`config.mk`:
```
export PLATFORM = ihp-sg13g2
export DESIGN_NAME = hmc960_spi_target
export DESIGN_NICKNAME = d
export VERILOG_FILES = /design/src/rtl/hmc960_spi_target_pkg.sv /design/src/rtl/hmc960_spi_target_sync_edge.sv /design/src/rtl/hmc960_spi_target.sv
export SDC_FILE = /design/constraint.sdc
export NUM_CORES = 2
export LEC_CHECK = 0
export BUFFER_PORTS_ARGS = -buffer_cell sg13g2_buf_2
export CAP_MARGIN = 20
export CORE_MARGIN = 24
export CORE_UTILIZATION = 49
export DETAILED_ROUTE_END_ITERATION = 10
export HOLD_SLACK_MARGIN = 0.1
export PLACE_DENSITY = 0.67
export SLEW_MARGIN = 15
export SYNTH_ARGS = -nofsm -noshare
export SYNTH_HDL_FRONTEND = slang
export SYNTH_HIERARCHICAL = 1
export SYNTH_SLANG_ARGS = --single-unit
```
`constraint.sdc`:
```
create_clock -name clk -period 22.2 [get_ports clk]
set_input_delay 1.11 -clock clk [delete_from_list [all_inputs] [get_ports clk]]
set_output_delay 1.11 -clock clk [all_outputs]
set_load 0.01 [all_outputs]
```
`src/rtl/hmc960_spi_target_pkg.sv`:
```
// Shared definitions for the HMC960 serial-port target: field widths,
// FSM encoding, frame layout and a frame packing helper.
package hmc960_spi_target_pkg;

   localparam int DATA_W   = 24;
   localparam int ADDR_W   = 5;
   localparam int CHIP_W   = 3;
   localparam int FRAME_W  = 32;
   localparam int NUM_REGS = 32;
   localparam int CNT_W    = 6;

   // bit counter stops here so over-long frames cannot wrap back to 32
   localparam logic [CNT_W-1:0]  BIT_SAT  = 6'd33;
   localparam logic [CNT_W-1:0]  CNT_FULL = 6'd32;

   // writing this register also moves the readback pointer
   localparam logic [ADDR_W-1:0] READ_PTR_REG  = '0;
   localparam logic [CHIP_W-1:0] CHIP_ADDR_DEF = 3'b110;

   // serial pins are synchronized as one small lane vector
   localparam int NUM_PINS = 3;
   localparam int PIN_SEN  = 2;
   localparam int PIN_SCLK = 1;
   localparam int PIN_SDI  = 0;

   typedef enum logic [1:0] {
      ST_ARM    = 2'd0,
      ST_IDLE   = 2'd1,
      ST_SHIFT  = 2'd2,
      ST_COMMIT = 2'd3
   } state_t;

   // on-wire frame, MSB first
   typedef struct packed {
      logic [DATA_W-1:0] data;
      logic [ADDR_W-1:0] addr;
      logic [CHIP_W-1:0] chip;
   } frame_t;

   function automatic logic [FRAME_W-1:0] frame_pack(
      input logic [DATA_W-1:0] data,
      input logic [ADDR_W-1:0] addr,
      input logic [CHIP_W-1:0] chip
   );
      return {data, addr, chip};
   endfunction

endpackage

```
`src/rtl/hmc960_spi_target_sync_edge.sv`:
```
// Multi-flop synchronizer for one serial pin with rise/fall pulses taken
// from the synchronized copy. Everything resets low, so a pin already low
// at reset release never produces a spurious falling edge.
module hmc960_spi_target_sync_edge #(
   parameter int STAGES = 2
) (
   input  logic clk,
   input  logic reset,
   input  logic d,
   output logic q,
   output logic rise,
   output logic fall
);

   logic [STAGES-1:0] sync_q;
   logic              prev_q;

   // synchronizer chain plus one delayed copy for edge detection
   always_ff @(posedge clk or posedge reset) begin
      if (reset) begin
         sync_q <= '0;
         prev_q <= 1'b0;
      end else begin
         sync_q <= {sync_q[STAGES-2:0], d};
         prev_q <= sync_q[STAGES-1];
      end
   end

   assign q    = sync_q[STAGES-1];
   assign rise =  q & ~prev_q;
   assign fall = ~q &  prev_q;

endmodule

```
`src/rtl/hmc960_spi_target.sv`:
```
// HMC960 serial-port responder: oversamples SEN/SCLK/SDI on clk, shifts
// 32-bit frames in and readback data out, and commits writes into a
// 32x24 register file. Writing register 0 also selects which register the
// next frame returns on SDO.
module hmc960_spi_target
   import hmc960_spi_target_pkg::*;
#(
   parameter logic [CHIP_W-1:0] CHIP_ADDR   = CHIP_ADDR_DEF,
   parameter int                SYNC_STAGES = 2
) (
   input  logic              clk,
   input  logic              reset,
   input  logic              sen,
   input  logic              sclk,
   input  logic              sdi,
   output logic              sdo,
   output logic              sdo_oe,
   output logic              wr_valid,
   output logic [ADDR_W-1:0] wr_addr,
   output logic [DATA_W-1:0] wr_data,
   output logic              frame_err,
   input  logic [ADDR_W-1:0] rd_addr,
   output logic [DATA_W-1:0] rd_data,
   output logic              busy
);

   logic [NUM_PINS-1:0] pins, pin_q, pin_rise, pin_fall;
   logic                sen_q, sen_rise, sen_fall, sclk_rise, sclk_fall, sdi_q;
   logic                unused_pins;

   state_t                         state, state_nx;
   logic [CNT_W-1:0]               bit_cnt;
   logic [FRAME_W-1:0]             rx_sr, tx_sr, tx_load;
   frame_t                         rx_f;
   logic [ADDR_W-1:0]              rd_ptr;
   logic [NUM_REGS-1:0][DATA_W-1:0] regs;
   logic                           frame_ok, chip_ok, wr_en;

   assign pins = {sen, sclk, sdi};

   for (genvar i = 0; i < NUM_PINS; i++) begin : g_sync
      hmc960_spi_target_sync_edge #(
         .STAGES (SYNC_STAGES)
      ) u_sync (
         .clk   (clk),
         .reset (reset),
         .d     (pins[i]),
         .q     (pin_q[i]),
         .rise  (pin_rise[i]),
         .fall  (pin_fall[i])
      );
   end

   assign sen_q     = pin_q[PIN_SEN];
   assign sen_rise  = pin_rise[PIN_SEN];
   assign sen_fall  = pin_fall[PIN_SEN];
   assign sclk_rise = pin_rise[PIN_SCLK];
   assign sclk_fall = pin_fall[PIN_SCLK];
   assign sdi_q     = pin_q[PIN_SDI];
   assign unused_pins = ^{pin_q[PIN_SCLK], pin_rise[PIN_SDI], pin_fall[PIN_SDI]};

   // frame decode and commit qualifiers
   assign rx_f     = frame_t'(rx_sr);
   assign frame_ok = (bit_cnt == CNT_FULL);
   assign chip_ok  = (rx_f.chip == CHIP_ADDR);
   assign wr_en    = (state == ST_COMMIT) && frame_ok && chip_ok;
   assign tx_load  = frame_pack(regs[rd_ptr], rd_ptr, CHIP_ADDR);

   assign sdo_oe = (state == ST_SHIFT);
   assign busy   = (state == ST_SHIFT);

   // state register
   always_ff @(posedge clk or posedge reset) begin
      if (reset) state <= ST_ARM;
      else       state <= state_nx;
   end

   // next state: ARM waits out any frame that was in flight at reset release
   always_comb begin
      state_nx = state;
      case (state)
         ST_ARM:    if (sen_q)    state_nx = ST_IDLE;
         ST_IDLE:   if (sen_fall) state_nx = ST_SHIFT;
         ST_SHIFT:  if (sen_rise) state_nx = ST_COMMIT;
         ST_COMMIT:               state_nx = ST_IDLE;
         default:                 state_nx = ST_ARM;
      endcase
   end

   // shift datapath, readback pointer and commit strobes
   always_ff @(posedge clk or posedge reset) begin
      if (reset) begin
         bit_cnt   <= '0;
         rx_sr     <= '0;
         tx_sr     <= '0;
         sdo       <= 1'b0;
         rd_ptr    <= '0;
         wr_valid  <= 1'b0;
         wr_addr   <= '0;
         wr_data   <= '0;
         frame_err <= 1'b0;
      end else begin
         wr_valid  <= 1'b0;
         frame_err <= 1'b0;
         case (state)
            ST_IDLE: begin
               sdo <= 1'b0;
               if (sen_fall) begin
                  bit_cnt <= '0;
                  tx_sr   <= tx_load;
                  sdo     <= tx_load[FRAME_W-1];
               end
            end
            ST_SHIFT: begin
               // an SCLK edge landing with SEN release is dropped
               if (!sen_rise) begin
                  if (sclk_rise) begin
                     rx_sr <= {rx_sr[FRAME_W-2:0], sdi_q};
                     if (bit_cnt != BIT_SAT) bit_cnt <= bit_cnt + 1'b1;
                  end
                  if (sclk_fall) begin
                     // zeros shift in, so SDO reads 0 once all 32 bits are out
                     tx_sr <= tx_sr << 1;
                     sdo   <= tx_sr[FRAME_W-2];
                  end
               end
            end
            ST_COMMIT: begin
               sdo <= 1'b0;
               if (!frame_ok) begin
                  frame_err <= 1'b1;
               end else if (chip_ok) begin
                  wr_valid <= 1'b1;
                  wr_addr  <= rx_f.addr;
                  wr_data  <= rx_f.data;
                  if (rx_f.addr == READ_PTR_REG) rd_ptr <= rx_f.data[ADDR_W-1:0];
               end
            end
            default: sdo <= 1'b0;
         endcase
      end
   end

   // register file; commit writes only on a complete, addressed frame
   always_ff @(posedge clk or posedge reset) begin
      if (reset)      regs <= '0;
      else if (wr_en) regs[rx_f.addr] <= rx_f.data;
   end

   // fabric read port, one clock latency, no write bypass
   always_ff @(posedge clk or posedge reset) begin
      if (reset) rd_data <= '0;
      else       rd_data <= regs[rd_addr];
   end

endmodule

```
# After elaboration in Yosys (flattened, before gate mapping)
# Cells that the tools add are included.
totals:
  rom_bits: 0
  input_bits: 10
  ram_bits: 0
  word_cells: 117
  reg_bits: 908
  latchBits: 0
  n_memories: 0
op_classes:
  bitwise: 9
  div: 0
  mux: 29
  n_addsub: 1
  eq_ne: 13
  n_reduce_logical: 13
  mul: 0
  n_lt_le_gt_ge: 4
  n_shift: 0
ops:
  columns: ["operator", "n"]
  rows:
  - ["768-bit bitwise mux", 1]
  - ["24-bit binary-select mux with 5-bit select", 2]
  - ["24-bit demux with 5-bit select", 1]
  - ["31-bit two-way mux", 3]
  - ["24-bit two-way mux", 3]
  - ["31-bit case mux with 2 select lines", 1]
  - ["6-bit two-way mux", 4]
  - ["5-bit by 6-bit less-than comparator with 1-bit output (second input constant)", 3]
  - ["2-bit by 1-bit inequality test with 1-bit output (second input constant)", 6]
  - ["6-bit case mux with 2 select lines", 1]
  - ["3-bit AND reduction", 3]
  - ["1-bit two-way mux", 8]
  - ["2-bit case mux with 4 select lines", 1]
  - ["4-bit AND reduction", 2]
  - ["6-bit by 1-bit adder with 6-bit output (second input constant)", 1]
  - ["6-bit == test (second input constant)", 1]
  - ["2-bit two-way mux", 3]
  - ["6-bit inequality test (second input constant)", 1]
  - ["5-bit by 1-bit greater-or-equal comparator with 1-bit output (second input constant)", 1]
  - ["5-bit zero test", 1]
  - ["1-bit inverter", 5]
  - ["5-bit AND reduction", 1]
  - ["1-bit bitwise AND", 4]
  - ["2-bit == test (second input constant)", 2]
  - ["8 further kinds", 10]

# Logic depth before layout (Yosys ltp)
logic_depth:
  ltp_word: 5
  ltp_mapped: 12

# Modules after synthesis
# The synthesis kept the hierarchy.
by_module_without_submodules:
  columns: ["mod", "n_inst", "cells_each", "seq_area_each_um2", "area_per_inst_um2"]
  rows:
  - ["hmc960_spi_target", 1, 3191, 43796.0, 84478.4]
  - ["hmc960_spi_target_sync_edge", 3, 6, 147.0, 170.6]

# Worst setup path before layout
# OpenSTA, ideal clock, no wires.
synth_timing:
  path_kind: "in2reg"
  startpoint: "input port rd_addr[0]"
  endpoint: "register rd_data[6]"
  n_path_buf: 3
  stages: 6
  path_slack_ps: 19814
  t_arrival_ps: 2264
  path_cell_list: "buf_1 > buf_1 > buf_1 > mux4_1 > mux4_1 > mux2_1"
synth_via:
  elab_chain_cells: 2
synth_lines:
  columns: ["element", "line_no", "source"]
  rows:
  - ["from (decl)", "hmc960_spi_target.sv:22", "input logic [ADDR_W-1:0] rd_addr,"]
  - ["24-bit binary-select mux with 5-bit select", "hmc960_spi_target.sv:153", "else rd_data <= regs[rd_addr];"]
  - ["24-bit two-way mux (not written as such)", "hmc960_spi_target.sv:153", null]
  - ["to (signal assigned)", "hmc960_spi_target.sv:153", null]
  - ["to (decl)", "hmc960_spi_target.sv:23", "output logic [DATA_W-1:0] rd_data,"]
# No other way between the ends. The select of a mux whose other input is x is not followed.
# A chain may end at the register's enable or synchronous reset.

# Worst setup path after layout
layout_timing:
  startpoint: "register bit_cnt[1]"
  endpoint: "register regs[635] (netlist name)"
layout_via:
  elab_chain_cells: 3
layout_lines:
  columns: ["element", "line_no", "source"]
  rows:
  - ["from (decl)", "hmc960_spi_target.sv:32", "logic [CNT_W-1:0] bit_cnt;"]
  - ["from (signal assigned)", "hmc960_spi_target.sv:119", "if (bit_cnt != BIT_SAT) bit_cnt <= bit_cnt + 1'b1;"]
  - ["6-bit == test", "hmc960_spi_target.sv:64", "assign frame_ok = (bit_cnt == CNT_FULL);"]
  - ["1-bit logical AND (2 in series)", "hmc960_spi_target.sv:66", "assign wr_en = (state == ST_COMMIT) && frame_ok && chip_ok;"]
  - ["to (signal, indexed assignment)", "hmc960_spi_target.sv:147", "else if (wr_en) regs[rx_f.addr] <= rx_f.data;"]
  - ["to (decl)", "hmc960_spi_target.sv:36", "logic [NUM_REGS-1:0][DATA_W-1:0] regs;"]
# No other way between the ends.

==> impl_metrics.env <==
export IMPL_floorplan_die_height_um=464
export IMPL_cts_hold_fix_buffers=0
export IMPL_drt_initial_drc_count=2110
export IMPL_cp_required_ns=22.48
export IMPL_gp_routability_congestion=0.497
export IMPL_resize_count_post_cts=0
export IMPL_syn_avg_cell_area_sq_um=26.5
export IMPL_fin_setup_tns_ns=0
export IMPL_end_kind="register"
export IMPL_place_inst=3469
export IMPL_slew_limit_headroom_pct=53.3
export IMPL_globalRouteTotalUtil_pct=12.1
export IMPL_cts_buffer_depth=4
export IMPL_final_hold_viol_count=0
export IMPL_die_w_um=464
export IMPL_tightest_slew_ns=1.17
export IMPL_cts_tree="done"
export IMPL_wl_per_cell_um=56.5
export IMPL_via_count_of_the_first_global_routing_pass=31900
export IMPL_route_metal3_wl_um=93000
export IMPL_viasPerCell=8.44
export IMPL_worst_ir_drop_vdd_mv=1.74
export IMPL_synth_warnings=6
export IMPL_nWellTaps=0
export IMPL_placeable_core_area_sq_mm=0.171
export IMPL_status="finished, violations left"
export IMPL_violations_in_the_final_reports="max-fanout violations"
export IMPL_fillCellCount=8272
export IMPL_number_of_max_fanout_violations_in_the_final_report=1
export IMPL_final_min_period_over_clock_period_pct=15.1
export IMPL_clock_sinks=902
export IMPL_unrepaired_setup_endpoints_after_global_routing="false"
export IMPL_finalWirelength_um=206000
export IMPL_netlist_area_sq_mm=0.0849
export IMPL_layoutNonFillerInstCount=3647
export IMPL_syn_to_final_growth_pct=10.4
export IMPL_final_antenna_net_count=0
export IMPL_vias=30800
export IMPL_clk_transition_reported_paths_ns=0.02
export IMPL_leakagePower_nw=5590
export IMPL_setup_worst_path_start_class="register"
export IMPL_postCtsSetupBuffers=0
export IMPL_detailedPlacementHpwl_um=151000
export IMPL_htree_num_levels=5
export IMPL_pin_count_of_the_biggest_net_entering_global_routing=17
export IMPL_timing_worst_setup_path_type="register to register"
export IMPL_metal4RoutedLength_um=9290
export IMPL_worst_ep_arrival_time_ns=3.65
export IMPL_insertion_delay_ns=0.41
export IMPL_num_antenna_cells=0
export IMPL_critical_path_max_fanout=8
export IMPL_worst_clock_skew_ns=0.0124
export IMPL_period_minus_slack_ns=3.36
export IMPL_drc=0
export IMPL_report_final_setup_viol=0
export IMPL_grt_overflow_total=0
export IMPL_timing_fmax_ghz=0.297
export IMPL_final_layout_size_suffix_gt1_share_pct=6.88
export IMPL_synthesis_instances=3206
export IMPL_wirelength_metal2_um=104000
export IMPL_initial_antenna_violation_count=0
export IMPL_die_area_sq_mm=0.216
export IMPL_timing_hold_worst_class="register to register"
export IMPL_dr_pass1_iters=5
export IMPL_placementRows=109
export IMPL_numCtsBuffers=162
export IMPL_grt_pass1_wl_um=292000
export IMPL_final_max_slew_viol_count=0
export IMPL_max_cap_viol_count=0
export IMPL_numPortBuffers=67
export IMPL_rrSetupSlack_ns=18.84
export IMPL_cts_root_buffer="sg13g2_buf_16"
export IMPL_finish_net_count=3643
export IMPL_initial_core_util_pct=49.5
export IMPL_syn_nets=3216
export IMPL_design_portCount=68
export IMPL_power_density_mw_per_mm2=43.5
cell type report:
class | count | area, sq um | share of cell area, %
sequential | 902 | 44200 | 47.1
multi-input combinational | 1873 | 36500 | 38.9
clock buffer | 177 | 8030 | 8.56
timing repair buffer | 653 | 4860 | 5.18
inverter | 41 | 223 | 0.238
clock inverter | 1 | 7.26 | 0.00774
report_power, final:
group          switching (mW)  total [mW]  internal (mW)
Clock                   0.544        1.71           1.16
Sequential            0.00727        2.24           2.23
Combinational          0.0725       0.136         0.0626
state kept, by name, summed over array words and instances, names as in the netlist, 2 cells and up:
name	flops
regs	764
rx_f	32
tx_sr	30
rd_data	24
wr_data	24
bit_cnt	6
g_sync.u_sync/sync_q	6
wr_addr	5
rd_ptr	4
g_sync.u_sync/prev_q	2
state	2
metrics by stage:
| stage | hold WS (ns) | total power, mW | util, % | area (sq um) | worst slack [ns] |
|---|---|---|---|---|---|
| floorplan | 0.184 | 2.45 | - | 84900 | 5.91 |
| global placement | 0.189 | 2.39 | 50.0 | 85700 | 18.58 |
| detailed placement | 0.188 | 2.39 | 50.0 | 85700 | 18.50 |
| CTS | 0.197 | 4.07 | 54.7 | 93800 | 18.91 |
| global route | 0.197 | 4.14 | 54.7 | 93800 | 18.69 |
| finish | 0.195 | 4.08 | 54.7 | 93800 | 18.84 |
cells in the final DEF (no fill, tap or decap):
cell	instances
sg13g2_nor4_1	5
sg13g2_nand2_2	1
sg13g2_nand2b_1	96
sg13g2_inv_2	1
sg13g2_a21oi_1	45
sg13g2_nand3b_1	3
sg13g2_buf_16	177
sg13g2_nor3_1	16
sg13g2_or4_1	1
sg13g2_mux4_1	378
sg13g2_nor2b_1	20
sg13g2_o21ai_1	112
sg13g2_and2_1	8
sg13g2_buf_1	586
sg13g2_nand4_1	10
sg13g2_nor3_2	4
sg13g2_or3_1	1
sg13g2_xnor2_1	3
sg13g2_nor2_1	29
sg13g2_inv_1	41
sg13g2_a22oi_1	49
sg13g2_nand2_1	85
sg13g2_a221oi_1	45
sg13g2_and3_1	7
sg13g2_nand3_1	24
sg13g2_buf_2	67
sg13g2_nor4_2	1
sg13g2_a21o_1	11
sg13g2_dfrbpq_1	902
sg13g2_or2_1	15
sg13g2_mux2_1	904
critical path: stages (launching register included):
cell and delay, ns:
sg13g2_dfrbpq_1 0.21, sg13g2_nor4_2 0.19, sg13g2_nand2_2 0.09, sg13g2_or4_1 0.26, sg13g2_buf_1 0.35, sg13g2_nor3_2 0.34, sg13g2_nand3_1 0.87, sg13g2_buf_1 0.40
sg13g2_buf_1 0.31, sg13g2_mux2_1 0.20
path summary, 6_finish.rpt:
kind,cells past startpoint,endpoint,start
setup reg to reg,9,regs[635]$_DFFE_PP0P_,bit_cnt[1]$_DFFE_PP0P_
min in group asynchronous,2,g_sync[0].u_sync/sync_q[1]$_DFF_PP0_,reset
hold / removal,0,g_sync[0].u_sync/sync_q[1]$_DFF_PP0_,g_sync[0].u_sync/sync_q[0]$_DFF_PP0_
hold reg to reg,0,g_sync[0].u_sync/sync_q[1]$_DFF_PP0_,g_sync[0].u_sync/sync_q[0]$_DFF_PP0_
max in group asynchronous,11,wr_data[12]$_DFFE_PP0P_,reset
setup / recovery,9,regs[635]$_DFFE_PP0P_,bit_cnt[1]$_DFFE_PP0P_
routing by layer:
layer	up-vias	part of all wire, %	GRT usage [%]
Metal1	14000	-	-
Metal2	15700	50	29.2
Metal3	1007	45	19.5
Metal4	10	4.5	0.646
Metal5	-	0.028	0
No activity file was read; power rests on OpenSTA's default activity.
